===== config.mk =====
export PLATFORM = asap7
export DESIGN_NAME = pb_code_lock
export DESIGN_NICKNAME = d
export VERILOG_FILES = /design/src/rtl/pb_code_lock_pkg.sv /design/src/rtl/pb_code_lock_debounce.sv /design/src/rtl/pb_code_lock.sv
export SDC_FILE = /design/constraint.sdc
export NUM_CORES = 1
export LEC_CHECK = 0
export BUFFER_PORTS_ARGS = -buffer_cell BUFx2_ASAP7_75t_R
export CAP_MARGIN = 0
export CORE_UTILIZATION = 59
export CORNER = BC
export DETAILED_ROUTE_END_ITERATION = 6
export PLACE_DENSITY = 0.86
export RECOVER_POWER = 50
export SYNTH_ARGS = -nofsm -noshare
export SYNTH_HDL_FRONTEND = slang
export SYNTH_SLANG_ARGS = --single-unit

===== constraint.sdc =====
# times in ps, capacitances in fF
create_clock -name o_clk -period 211 [get_ports o_clk]
set_input_delay 31.65 -clock o_clk [delete_from_list [all_inputs] [get_ports o_clk]]
set_output_delay 31.65 -clock o_clk [all_outputs]
set_load 5 [all_outputs]

===== src/rtl/pb_code_lock_pkg.sv =====
// Shared types and constants for the push-button code lock.
package pb_code_lock_pkg;

    typedef enum logic [1:0] {
        IDLE,
        ENTRY,
        OPEN,
        LOCKOUT
    } lock_state_e;

    localparam int          MAX_CODE_LEN = 7;
    localparam int          CODE_W       = 4 * MAX_CODE_LEN;
    localparam logic [15:0] DEFAULT_CODE = 16'h8241;
    localparam int          TMR_W        = 8;

    // Selects the expected one-hot button vector for step idx of the code.
    function automatic logic [3:0] code_step(input logic [CODE_W-1:0] code,
                                             input logic [2:0]        idx);
        logic [3:0] step;
        step = 4'b0000;
        for (int i = 0; i < MAX_CODE_LEN; i++) begin
            if (idx == 3'(i)) begin
                step = code[4*i +: 4];
            end
        end
        return step;
    endfunction

endpackage


===== src/rtl/pb_code_lock_debounce.sv =====
// Two-flop synchroniser plus stability counter for the 4 raw buttons.
// db follows the synchronised vector once it has been seen unchanged for
// DEB_N samples; press_evt strobes when db leaves the all-released state.
module pb_debounce #(
    parameter int DEB_N = 3
) (
    input  logic       o_clk,
    input  logic       rst,
    input  logic [3:0] pb,
    output logic [3:0] db,
    output logic       press_evt
);

    logic [3:0] sync1_q, sync1_d;
    logic [3:0] sync2_q, sync2_d;
    logic [3:0] last_q, last_d;
    logic [3:0] cnt_q, cnt_d;
    logic [3:0] db_q, db_d;
    logic       evt_q, evt_d;

    // Next-state: restart the stability count on any change, accept when stable.
    always_comb begin
        sync1_d = pb;
        sync2_d = sync1_q;
        last_d  = sync2_q;
        cnt_d   = cnt_q;
        db_d    = db_q;
        if (sync2_q != last_q) begin
            cnt_d = 4'd1;
        end else if (cnt_q != 4'hF) begin
            cnt_d = cnt_q + 4'd1;
        end
        if (cnt_d >= 4'(DEB_N)) begin
            db_d = sync2_q;
        end
        evt_d = (db_q == 4'b0000) && (db_d != 4'b0000);
    end

    // Register bank for synchroniser, counter, debounced vector and strobe.
    always_ff @(posedge o_clk or posedge rst) begin
        if (rst) begin
            sync1_q <= 4'b0000;
            sync2_q <= 4'b0000;
            last_q  <= 4'b0000;
            cnt_q   <= 4'd0;
            db_q    <= 4'b0000;
            evt_q   <= 1'b0;
        end else begin
            sync1_q <= sync1_d;
            sync2_q <= sync2_d;
            last_q  <= last_d;
            cnt_q   <= cnt_d;
            db_q    <= db_d;
            evt_q   <= evt_d;
        end
    end

    assign db        = db_q;
    assign press_evt = evt_q;

endmodule


===== src/rtl/pb_code_lock.sv =====
// Code lock: compares debounced button presses against a stored code and
// reports unlock, a fail pulse, lockout and entry progress.
module pb_code_lock
    import pb_code_lock_pkg::*;
#(
    parameter int                CODE_LEN = 4,
    parameter logic [CODE_W-1:0] CODE     = CODE_W'(DEFAULT_CODE),
    parameter int                DEB_N    = 3,
    parameter int                TIMEOUT  = 16,
    parameter int                LOCK_CYC = 8
) (
    input  logic       o_clk,
    input  logic       rst,
    input  logic [3:0] pb,
    input  logic       arm,
    output logic       unlock,
    output logic       fail,
    output logic       locked_out,
    output logic [2:0] entry_idx,
    output logic [3:0] press_val,
    output logic [2:0] fail_cnt
);

    localparam logic [2:0]       LAST_IDX     = 3'(CODE_LEN - 1);
    localparam logic [TMR_W-1:0] TIMEOUT_LAST = TMR_W'(TIMEOUT - 1);
    localparam logic [TMR_W-1:0] LOCK_LAST    = TMR_W'(LOCK_CYC - 1);

    logic [3:0]       db;
    logic             press_evt;
    logic             press_err;

    lock_state_e      state_q, state_d;
    logic [2:0]       entry_idx_q, entry_idx_d;
    logic             err_q, err_d;
    logic [TMR_W-1:0] tmr_q, tmr_d;
    logic             fail_q, fail_d;
    logic [2:0]       fail_cnt_q, fail_cnt_d;
    logic [3:0]       press_val_q, press_val_d;

    pb_debounce #(
        .DEB_N(DEB_N)
    ) u_debounce (
        .o_clk    (o_clk),
        .rst      (rst),
        .pb       (pb),
        .db       (db),
        .press_evt(press_evt)
    );

    // Next-state logic: arm loss dominates, then presses, then timers.
    always_comb begin
        state_d     = state_q;
        entry_idx_d = entry_idx_q;
        err_d       = err_q;
        tmr_d       = tmr_q;
        fail_d      = 1'b0;
        fail_cnt_d  = fail_cnt_q;
        press_val_d = press_val_q;
        press_err   = (db != code_step(CODE, entry_idx_q));

        if (press_evt) begin
            press_val_d = db;
        end

        case (state_q)
            IDLE: begin
                entry_idx_d = 3'd0;
                err_d       = 1'b0;
                tmr_d       = '0;
                if (arm) begin
                    state_d = ENTRY;
                end
            end
            ENTRY: begin
                if (!arm) begin
                    state_d     = IDLE;
                    entry_idx_d = 3'd0;
                    err_d       = 1'b0;
                    tmr_d       = '0;
                end else if (press_evt) begin
                    tmr_d = '0;
                    if (entry_idx_q == LAST_IDX) begin
                        entry_idx_d = 3'd0;
                        err_d       = 1'b0;
                        if (err_q || press_err) begin
                            state_d = LOCKOUT;
                            fail_d  = 1'b1;
                            if (fail_cnt_q != 3'd7) begin
                                fail_cnt_d = fail_cnt_q + 3'd1;
                            end
                        end else begin
                            state_d    = OPEN;
                            fail_cnt_d = 3'd0;
                        end
                    end else begin
                        entry_idx_d = entry_idx_q + 3'd1;
                        err_d       = err_q | press_err;
                    end
                end else if (entry_idx_q != 3'd0) begin
                    if (tmr_q == TIMEOUT_LAST) begin
                        entry_idx_d = 3'd0;
                        err_d       = 1'b0;
                        tmr_d       = '0;
                    end else begin
                        tmr_d = tmr_q + 1'b1;
                    end
                end else begin
                    tmr_d = '0;
                end
            end
            OPEN: begin
                tmr_d = '0;
                if (!arm) begin
                    state_d = IDLE;
                end
            end
            LOCKOUT: begin
                if (!arm) begin
                    state_d = IDLE;
                    tmr_d   = '0;
                end else if (tmr_q == LOCK_LAST) begin
                    state_d = ENTRY;
                    tmr_d   = '0;
                end else begin
                    tmr_d = tmr_q + 1'b1;
                end
            end
            default: begin
                state_d = IDLE;
            end
        endcase
    end

    // State and datapath registers.
    always_ff @(posedge o_clk or posedge rst) begin
        if (rst) begin
            state_q     <= IDLE;
            entry_idx_q <= 3'd0;
            err_q       <= 1'b0;
            tmr_q       <= '0;
            fail_q      <= 1'b0;
            fail_cnt_q  <= 3'd0;
            press_val_q <= 4'b0000;
        end else begin
            state_q     <= state_d;
            entry_idx_q <= entry_idx_d;
            err_q       <= err_d;
            tmr_q       <= tmr_d;
            fail_q      <= fail_d;
            fail_cnt_q  <= fail_cnt_d;
            press_val_q <= press_val_d;
        end
    end

    assign unlock     = (state_q == OPEN);
    assign locked_out = (state_q == LOCKOUT);
    assign fail       = fail_q;
    assign entry_idx  = entry_idx_q;
    assign press_val  = press_val_q;
    assign fail_cnt   = fail_cnt_q;

endmodule


# After elaboration in Yosys (flattened, before gate mapping)
# Index checks and enable logic that the tools add are counted.
# word_totals
ff_bits	43
inputBits	7
# classes
addsub	4
magnitude_cmp	1
n_eq_ne	23
mux	45
bitwise_logic	1
n_reduce_logical	12
# ops
op	count
8-bit two-way mux	6
4-bit two-way mux	9
8-bit case mux with 3 select lines	1
3-bit two-way mux	7
2-bit two-way mux	7
1-bit two-way mux	12
5-bit AND reduction	2
3-bit equality test, second input constant	3
8-bit by 1-bit adder with 8-bit output, second input constant	1
8-bit by 3-bit equality test with 1-bit output, second input constant	1
8-bit by 4-bit equality test with 1-bit output, second input constant	1
4-bit by 3-bit inequality test with 1-bit output, second input constant	2
4-bit inequality test	2
2-bit case mux with 4 select lines	1
3-bit by 1-bit adder with 3-bit output, second input constant	2
3-bit by 2-bit equality test with 1-bit output, second input constant	2
3-bit by 2-bit inequality test with 1-bit output, second input constant	2
3-bit inequality test, second input constant	2
3-bit case mux with 2 select lines	1
4-bit by 1-bit adder with 4-bit output, second input constant	1
2-bit equality test, second input constant	2
4-bit by 2-bit greater-or-equal comparator with 1-bit output, second input constant	1
4-bit zero test	1
2-bit inequality test, second input constant	2
other kinds (15)	15

# Logic depth before layout (Yosys ltp)
# Gate-level depths: netlist of the first run.
# depth
word_depth	15
depth_mapped	6
ltp_nobuf	5

# Modules after synthesis
# From an unflattened synthesis of the first run, not the netlist that was laid out.
# unflattened
hier_cells	195
hier_area_um2	30.137
# by_module_without_submodules
mod	n_inst	cells_per_inst	area_each_um2
pb_code_lock	1	127	17.860
pb_debounce	1	68	12.276

# Worst setup path after synthesis of the first run
# Ideal clock, no wire load.
# synth_timing
path_kind	register to register
from	register tmr_q[1]
to	register tmr_q[7]
setup_ps	14.5
t_arrival_ps	174.2
required_time_ps	196.5
path_slack_ps	22.3
path_stages_with_launch	6
n_path_buf	0
path_cell_list	DFFASRHQNx1 > OR4x1 > OR3x1 > OR2x2 > XOR2x2 > AND2x4
# synth_between
elab_chain_cells	6
elab_cells_between_ends	10
cone_classes	1 x add/sub; 2 x eq/ne; 7 x mux
# synth_rtl
element	line_no	source
from (decl)	pb_code_lock.sv:35	logic [TMR_W-1:0] tmr_q, tmr_d;
from (signal assigned)	pb_code_lock.sv:148	tmr_q <= tmr_d;
8-bit by 1-bit adder with 8-bit output / 8-bit by 4-bit equality test with 1-bit output (equally long branches)	pb_code_lock.sv:105, pb_code_lock.sv:125, pb_code_lock.sv:100	
8-bit two-way mux	pb_code_lock.sv:100	if (tmr_q == TIMEOUT_LAST) begin
8-bit two-way mux	pb_code_lock.sv:99	end else if (entry_idx_q != 3'd0) begin
8-bit two-way mux	pb_code_lock.sv:80	end else if (press_evt) begin
8-bit two-way mux	pb_code_lock.sv:75	if (!arm) begin
8-bit case mux with 3 select lines *	pb_code_lock.sv:65	case (state_q)
named net tmr_d[7]	pb_code_lock.sv:35	
# Mark *: on every way through the listed nets, which the timed path passes. The rest lies on a longest branch.
# A chain may end at the register's enable or synchronous reset.

# Worst setup path after layout of the first run
# layout_timing
from	register tmr_q[3]
to	register tmr_q[7]
# The elaborated chain is that of the path after synthesis.

==> reports/qor.csv, run 1 <==
stage;metric;value;unit
power_and_ir_drop;power.net_switching;174;uW
power_and_ir_drop;powerDensity;14700;mW/mm^2
yosys;synth_compound_area_share;11.7;%
detailed_routing;drc;0;
placed_design;finalWeightedCongestion;0.532;
finish;drive_above_1_share;29.9;%
finish;areaGrowthSynthToFinish;19.9;%
worst_setup_path;path_cells;OR4x1 > OR3x1 > OR2x2 > XOR2x2 > AND2x4;
finish;insertedDiodeCount;0;
yosys;yosys_warnings;1;
worst_setup_path;required;239;ps
timing;timing.fmax;5270;MHz
worst_setup_path;critPathArrivalTime;217;ps
finish;final_core_util;72.8;%
timing;fin_skew;3.87;ps
grt;grt_pass1_vias;1727;
yosys;syn-cell-area;30.1;sq um
grt;grt_max_degree;44;
clock_network;cts_root_buf;BUFx2;
floorplanning;die_width;9.15;um
yosys;synth_seq_area_share;54.1;%
power_and_ir_drop;power.leakage;0.0166;uW
worst_setup_path;r2r_cells;5;
detailed_routing;drt_wl_total;413;um
clock_network;cts_sinks;43;
power_and_ir_drop;switching_share;32.9;%
flow_run;maxCapViolCount;0;
yosys;async_flop_share;100;%
floorplanning;die_area;83.6;sq um
timing;setup_viol;0;
worst_setup_path;critical_path_buf_inv_count;0;
detailed_routing;wl_per_cell;1.27;um
yosys;synth_fa_ha_area_share;0;%
floorplanning;initial_core_util;60.7;%
worst_setup_path;start_kind;register;
floorplanning;fp-row-count;26;
yosys;synth_comb_area_leader;simple AND/OR/NAND/NOR gates;
grt;grtUsageTotal;6.56;%
worst_setup_path;crit_path_end_kind;register;
timing;worst_pin_slew;140;ps
grt;grt_pass1_wl;733;um
clock_network;cts_made_buffers;5;
yosys;synth-simple-area-share;22.4;%
power_and_ir_drop;power_frac_comb;21.0;%
detailed_routing;num_vias;1905;
yosys;synth_area_per_cell;0.154;sq um
timing;fin_crit_sh;89.9;%
clock_network;htreeDepth;2;
placed_design;io_buffer_count;19;
clock_network;cts_buffer_depth;2;
worst_setup_path;critical_path_depth;5;
clock_network;cts_hold_buf;8;
clock_network;cts_tree;built;
worst_setup_path;path_delay_family;simple AND/OR/NAND/NOR gates;
detailed_routing;drt-initial-drc-count;15;
placed_design;hpwlAfterDp;316;um
placed_design;place_area;34.8;sq um
finish;fill_cells;252;
detailed_routing;vias_per_cell;5.84;
yosys;ys_ff_latch;43;
power_and_ir_drop;seqPwrFrac;46.8;%
finish;layout_common_cells;DFFASRHQNx1 (43), TIEHIx1 (43), INVx1 (35);
yosys;synth.distinct_cells;33;
grt;overflow;0;
floorplanning;die_h;9.15;um
floorplanning;io_pins;20;
finish;layout.nets;280;
timing;rsz0062_at_grt;false;
worst_setup_path;path_class;register to register;
timing;fin_crit;190;ps
min_path;hold_depth;3;
yosys;synth-xor-area-share;3.73;%
outcome;outcome;finished, final reports clean;
timing;final_hold_viol_count;0;
clock_network;clk_latency;39;ps
floorplanning;coreArea;49.7;sq um
worst_setup_path;slowest_stage;DFFASRHQNx1;
timing;final.setup.tns;0;ps
clock_network;cts_setup_buffers;0;
detailed_routing;first_pass_iters;3;
worst_setup_path;crit_fanout;4;
clock_network;clk_pin_slew;28;ps
timing;slew_headroom;56.1;%
power_and_ir_drop;power_frac_clock;32.2;%
timing;slew_viol_final;0;
finish;final_area;36.1;sq um
power_and_ir_drop;p_int;355;uW
min_path;hold_path_class;primary input to register;
yosys;synth_cells;196;
worst_setup_path;critPathMaxStageDelay;53;ps
detailed_routing;antenna_left;0;
clock_network;ctsResizeCount;0;
power_and_ir_drop;ir_drop;4390;uV
yosys;synth_ff_type;DFFASRHQNx1;
## layer usage
layer	global-route usage [%]	wire length [um]	vias up
M4	1.92	33	11
M1	-	-	749
M3	13.0	207	89
M5	2.15	9	0
M6	0	0	0
M7	0	0	-
M2	15.0	163	1056
## cell type report
cell class                 instances  area (sq um)  share of cell area (%)
inverter                          37          1.72                    4.76
tie                               43          1.88                    5.21
tap                               52          1.52                    4.20
sequential                        43          16.3                    45.1
multi-input combinational        109          11.4                    31.5
clock inverter                     1        0.0875                   0.242
clock buffer                       7         0.671                    1.86
timing repair buffer              34          2.57                    7.10
## metrics by stage
stage	setup slack, ps	power [uW]	hold slack, ps	cells
floorplan	22.3	344	21.7	238
global placement	27.6	362	30.9	310
detailed placement	25.5	363	31.5	310
CTS	21.9	533	10.6	326
global route	17.4	548	8.38	326
finish	21.3	530	11.6	326
## cells in the mapped netlist, types with 2 or more instances
library cell,count,area share (%)
DFFASRHQNx1,43,54
INVx1,35,5.1
NAND2x1,13,3.8
OA21x2,12,4.1
OR3x1,12,3.5
AND3x1,10,2.9
OR4x1,8,2.7
NOR2x1,7,2.0
AND2x2,6,1.7
XOR2x2,6,3.2
AND4x1,5,1.7
OR2x2,5,1.5
AO21x1,4,1.2
OA211x2,4,1.5
BUFx6f,3,1.5
OAI21x1,3,1.2
AOI211x1,2,1.2
AOI21x1,2,0.77
BUFx3,2,0.58
## final timing paths
kind	slack, ps	to	start
max in group asynchronous	152	press_val[1]	rst
worst min register to register	28	u_debounce.last_d[2]	u_debounce.sync1_q[2]
worst max register to register	21	tmr_q[7]	tmr_q[3]
worst min-delay path	12	u_debounce.sync1_q[3]	pb[3]
worst max-delay path	21	tmr_q[7]	tmr_q[3]
min in group asynchronous	28	u_debounce.sync1_q[0]	rst
## worst register-to-register path, stage delays in order, from the launching register on
cell and delay (ps):
DFFASRHQNx1 53, OR4x1 38, OR3x1 29, OR2x2 21
XOR2x2 25, AND2x4 13
## flip-flops by register name (all words and copies together) (netlist names)
register / cells
entry_idx: 3
err_q: 1
fail: 1
fail_cnt: 3
press_val: 4
state_q: 2
tmr_q: 8
u_debounce.cnt_q: 4
u_debounce.db: 4
u_debounce.last_d: 4
u_debounce.last_q: 4
u_debounce.press_evt: 1
u_debounce.sync1_q: 4
## cells by family after synthesis
logic type / after synthesis
AND/OR/NAND/NOR: 71
flip-flops: 43
buffers and inverters: 43
AO/OA/AOI/OAI: 31
XOR/XNOR: 7
other: 1
## power by group through the flow
stage	combinational, uW	sequential, uW	clock [uW]
after floorplan	91.4	252	0
after global placement	108	254	0
after detailed placement	108	255	0
after CTS	112	248	174
after global routing	117	249	181
final	111	248	171
(Power assumes the default switching activity.)
==> inputs of run 2 (changes only) <==
Settings changed: CORE_UTILIZATION 59 to 53, PLACE_DENSITY 0.86 to 0.82, SYNTH_HIERARCHICAL set to 1, SYNTH_MINIMUM_KEEP_SIZE set to 0.
Clock period 211 ps to 155 ps, I/O delays scaled along.
==> reports/qor.csv, run 2 <==
stage;metric;value;unit
timing;fin_skew;3.17;ps
worst_setup_path;path_class;register to register;
timing;worst_pin_slew;123;ps
finish;layout.nets;332;
yosys;synth_cells;195;
worst_setup_path;required;194;ps
power_and_ir_drop;ir_drop;5670;uV
yosys;synth_ff_type;DFFASRHQNx1;
clock_network;cts_root_buf;BUFx2;
floorplanning;die_h;9.54;um
outcome;violations;negative setup slack;
finish;mostFrequentLayoutCell;BUFx3;
yosys;synth.top_cells.by_count;DFFASRHQNx1 (43), INVx1 (37), NAND2x1 (15), OA21x2 (15), AND3x1 (11);
timing;fin_crit;175;ps
clock_network;clk_latency;39;ps
yosys;syn-cell-area;30.1;sq um
yosys;ys_ff_latch;43;
power_and_ir_drop;p_total;791;uW
detailed_routing;drc;0;
yosys;synth_seq_area_share;54.1;%
yosys;synth_top_area_share;54.1;%
detailed_routing;drt_wl_total;527;um
floorplanning;die_area;91.0;sq um
clock_network;cts_buffer_depth;2;
finish;instances_no_fill;380;
detailed_routing;wl_per_cell;1.39;um
placed_design;finalWeightedCongestion;0.553;
yosys;synth_top_cells_by_area;DFFASRHQNx1 (54%), INVx1 (5.4%), OA21x2 (5.1%);
timing;rsz0062_at_grt;true;
floorplanning;die_width;9.54;um
detailed_routing;first_pass_iters;4;
worst_setup_path;crit_path_end_kind;register;
power_and_ir_drop;power.leakage;0.0250;uW
power_and_ir_drop;powerDensity;18800;mW/mm^2
timing;final_hold_viol_count;0;
min_path;hold_path_class;primary input to register;
timing;timing.fmax;5700;MHz
timing;fin_crit_sh;113;%
floorplanning;fp-row-count;27;
grt;grt_pass1_vias;1996;
finish;drive_above_1_share;43.3;%
timing;slew_viol_final;0;
finish;final_core_util;76.7;%
timing;setup_viol;22;
detailed_routing;antenna_left;0;
grt;grt_pass1_wl;836;um
yosys;synth_most_common_cell;DFFASRHQNx1;
clock_network;cts_sinks;43;
floorplanning;initial_core_util;55.1;%
flow_run;maxCapViolCount;0;
yosys;yosys_warnings;33;
outcome;outcome;finished with violations;
worst_setup_path;critPathArrivalTime;214;ps
grt;overflow;0;
finish;insertedDiodeCount;0;
clock_network;clk_pin_slew;27;ps
yosys;synth.distinct_cells;37;
clock_network;cts_made_buffers;5;
yosys;async_flop_share;100;%
finish;largest_reg_flops;8;
detailed_routing;vias_per_cell;5.61;
yosys;synth_top_cell_by_area;DFFASRHQNx1;
clock_network;cts_tree;built;
placed_design;hpwlAfterDp;375;um
finish;largest-register;tmr_q;
grt;grt_max_degree;23;
placed_design;placedCellCount;350;
timing;slew_headroom;61.5;%
detailed_routing;drt-initial-drc-count;17;
clock_network;htreeDepth;2;
worst_setup_path;crit_fanout;6;
timing;setup_slack;-20.4;ps
detailed_routing;num_vias;2130;
grt;grtUsageTotal;7.26;%
finish;areaGrowthSynthToFinish;39.3;%
worst_setup_path;start_kind;register;
yosys;synth_area_per_cell;0.155;sq um
placed_design;io_buffer_count;19;
floorplanning;io_pins;20;
floorplanning;coreArea;54.7;sq um
finish;layout_common_cells;BUFx3 (53), DFFASRHQNx1 (43), TIEHIx1 (43);
run 2: final cells by class:
cell class              count  area [sq um]
multi-input cells         108          12.0
well taps                  54          1.57
fillers                   247          12.7
tie cells                  43          1.88
flip-flops and latches     43          16.3
inverters                  39          1.85
clock buffers               8         0.787
repair buffers             85          7.60
run 2: cell families after synthesis:
family | share of synthesized area [%]
buffers and inverters | 6.77
other | 0.290
XOR/XNOR | 3.82
AO/OA/AOI/OAI | 12.5
AND/OR/NAND/NOR | 22.5
flip-flops | 54.1
run 2: report_power, final:
group	internal (uW)	switching [uW]	total, uW
clock network	110	126	236
registers	321	16.4	337
logic	108	110	218
run 2: metrics by stage:
| step | setup TNS [ps] | hold WS [ps] | worst slack, ps | area, sq um |
|---|---|---|---|---|
| floorplan | -202 | 13.3 | -29.0 | 32.1 |
| global placement | -113 | 24.3 | -15.9 | 38.8 |
| detailed placement | -141 | 24.4 | -17.9 | 38.8 |
| CTS | -197 | 1.59 | -19.0 | 41.2 |
| global route | -326 | 2.16 | -25.3 | 42.0 |
| finish | -229 | 5.01 | -20.4 | 42.0 |
run 2: repair_timing:
| item | in CTS | in global routing |
|---|---|---|
| setup endpoints to repair | 21 | 25 |
| hold endpoints to repair | 4 | 0 |
| gates resized for setup | 20 | 3 |
| setup buffers | 6 | 8 |
| hold buffers | 8 | 0 |
| pin swaps | 10 | 7 |
run 2: routing by layer:
layer / GRT usage (%) / share of wire (%) / wire length, um / vias up
M1: - / - / - / 846
M2: 14.4 / 35 / 186 / 1169
M3: 16.3 / 54 / 287 / 95
M4: 2.20 / 7.2 / 38 / 20
M5: 2.16 / 2.7 / 14 / 0
M6: 0 / 0 / 0 / 0
M7: 0 / 0 / 0 / -
run 2: final timing paths:
path,startpoint,endpoint,slack (ps),depth (start not counted)
setup / recovery,entry_idx[1],fail_cnt[1],-20,4
hold / removal,pb[3],u_debounce/sync1_q[3],5,3
setup reg to reg,entry_idx[1],fail_cnt[1],-20,4
hold reg to reg,u_debounce/sync1_q[3],u_debounce/last_d[3],31,1
max in group asynchronous,rst,u_debounce/cnt_q[1],122,2
min in group asynchronous,rst,tmr_q[5],8,3
run 2: critical path, stage by stage, from the launching register on:
cell         delay, ps
DFFASRHQNx1         59
OA211x2             37
OA21x2              17
OR4x2               37
OA211x2             25
==> inputs of run 3 (changes only) <==
Settings changed: SETUP_SLACK_MARGIN set to 40.0.
Clock period 155 ps to 150 ps, I/O delays scaled along.
==> reports/qor.csv, run 3 (synthesized netlist as in run 2, its figures left out) <==
stage;metric;value;unit
detailed_routing;drt-initial-drc-count;39;
grt;overflow;0;
power_and_ir_drop;powerDensity;19800;mW/mm^2
detailed_routing;num_vias;2331;
finish;final_area;45.3;sq um
clock_network;cts_buffer_depth;2;
timing;slew_headroom;61.3;%
detailed_routing;m2_length;199;um
timing;final_hold_viol_count;0;
detailed_routing;vias_per_cell;5.77;
timing;slew_viol_final;0;
clock_network;cts_made_buffers;5;
detailed_routing;drc;0;
finish;layout_common_cells;BUFx3 (73), DFFASRHQNx1 (43), TIEHIx1 (43);
floorplanning;die_h;9.54;um
finish;mostFrequentLayoutCell;BUFx3;
grt;grtUsageTotal;8.01;%
finish;drive_above_1_share;49.1;%
clock_network;cts_sinks;43;
clock_network;htreeDepth;2;
detailed_routing;drt_wl_total;624;um
finish;layout.nets;356;
worst_setup_path;required;187;ps
outcome;outcome;finished with violations;
floorplanning;die_area;91.0;sq um
worst_setup_path;path_class;register to register;
placed_design;finalWeightedCongestion;0.567;
placed_design;dp_slack;-23.4;ps
detailed_routing;antenna_left;0;
timing;timing.fmax;5530;MHz
worst_setup_path;crit_fanout;6;
clock_network;clk_pin_slew;29;ps
timing;rsz0062_at_grt;true;
placed_design;io_buffer_count;19;
outcome;violations;negative setup slack;
timing;setup_slack;-30.7;ps
detailed_routing;first_pass_iters;4;
flow_run;maxCapViolCount;0;
power_and_ir_drop;power.leakage;0.0289;uW
finish;insertedDiodeCount;0;
timing;fin_crit;181;ps
worst_setup_path;crit_path_end_kind;register;
clock_network;cts_tree;built;
detailed_routing;wl_m4;51;um
detailed_routing;wl_per_cell;1.54;um
timing;fin_skew;3.65;ps
timing;fin_crit_sh;120;%
floorplanning;die_width;9.54;um
grt;grt_max_degree;23;
placed_design;place_area;39.4;sq um
min_path;hold_path_class;primary input to register;
grt;grt_pass1_wl;908;um
worst_setup_path;start_kind;register;
floorplanning;fp-row-count;27;
floorplanning;initial_core_util;55.1;%
floorplanning;coreArea;54.7;sq um
placed_design;hpwlAfterDp;394;um
power_and_ir_drop;ir_drop;4860;uV
clock_network;cts_root_buf;BUFx2;
finish;largest_reg_flops;8;
finish;areaGrowthSynthToFinish;50.2;%
grt;grt_pass1_vias;2143;
finish;largest-register;tmr_q;
timing;setup_viol;24;
floorplanning;io_pins;20;
detailed_routing;routed-wl-m3;360;um
clock_network;clk_latency;40;ps
timing;worst_pin_slew;124;ps
worst_setup_path;critPathArrivalTime;218;ps
detailed_routing;top_layer_used;M5;
[run 3: cell count changes in the layout (fill, tap and decap cells not counted), sizes merged]
cell / delta
BUF: +22
INV: +1
AND5: +1
[run 3: stage by stage]
step | power [uW] | hold slack [ps] | setup TNS, ps | util, % | cells
6_report | 894 | 12.4 | -470 | 82.7 | 404
5_1_grt | 919 | 10.1 | -557 | 82.7 | 404
4_1_cts | 877 | 0.512 | -331 | 79.5 | 387
3_5_place_dp | 583 | 23.6 | -207 | 72.0 | 355
3_3_place_gp | 580 | 23.5 | -188 | 72.0 | 355
2_1_floorplan | 510 | 12.5 | -278 | - | 236
[run 3: final timing paths]
check                                 startpoint                   end  slack, ps  cells after the start
min in group asynchronous                    rst          entry_idx[1]         18                      4
hold / removal                               arm              tmr_q[0]         12                      4
setup reg to reg                    entry_idx[1]           fail_cnt[1]        -31                      6
setup / recovery                    entry_idx[1]           fail_cnt[1]        -31                      6
max in group asynchronous                    rst   u_debounce/cnt_q[3]        105                      3
hold reg to reg            u_debounce/sync1_q[3]  u_debounce/last_d[3]         31                      1
[run 3: critical path, stage by stage, from the launching register on]
cell         delay [ps]
DFFASRHQNx1          57
INVx2                15
BUFx3                16
AND3x4               21
NAND2x1              16
OR3x1                25
OA211x2              26
[run 3: power by group]
part / internal, uW / switching [uW]
Clock: 124 / 139
Sequential: 332 / 17.2
Combinational: 149 / 133
[run 3: metal layers]
layer	up-vias	track usage [%]
M1	896	-
M2	1293	16.5
M3	125	17.6
M4	17	2.43
M5	0	2.30
M6	0	0
M7	-	0
[run 3: layout make-up]
cell class	count	area, sq um
timing repair buffer	108	10.0
tap	54	1.57
clock inverter	1	0.0729
sequential	43	16.3
inverter	39	1.95
clock buffer	7	0.773
multi-input combinational	109	12.7
tie	43	1.88
fill	195	9.45
[run 3: what timing repair did]
| item | in CTS | in global routing |
|---|---|---|
| setup buffers | 15 | 12 |
| hold buffers | 8 | 5 |
| endpoints found under the hold margin | 4 | 17 |
| resized for setup | 42 | 8 |
| gates cloned | 1 | 0 |
| setup endpoints to repair | 44 | 44 |
| pin swaps | 22 | 18 |
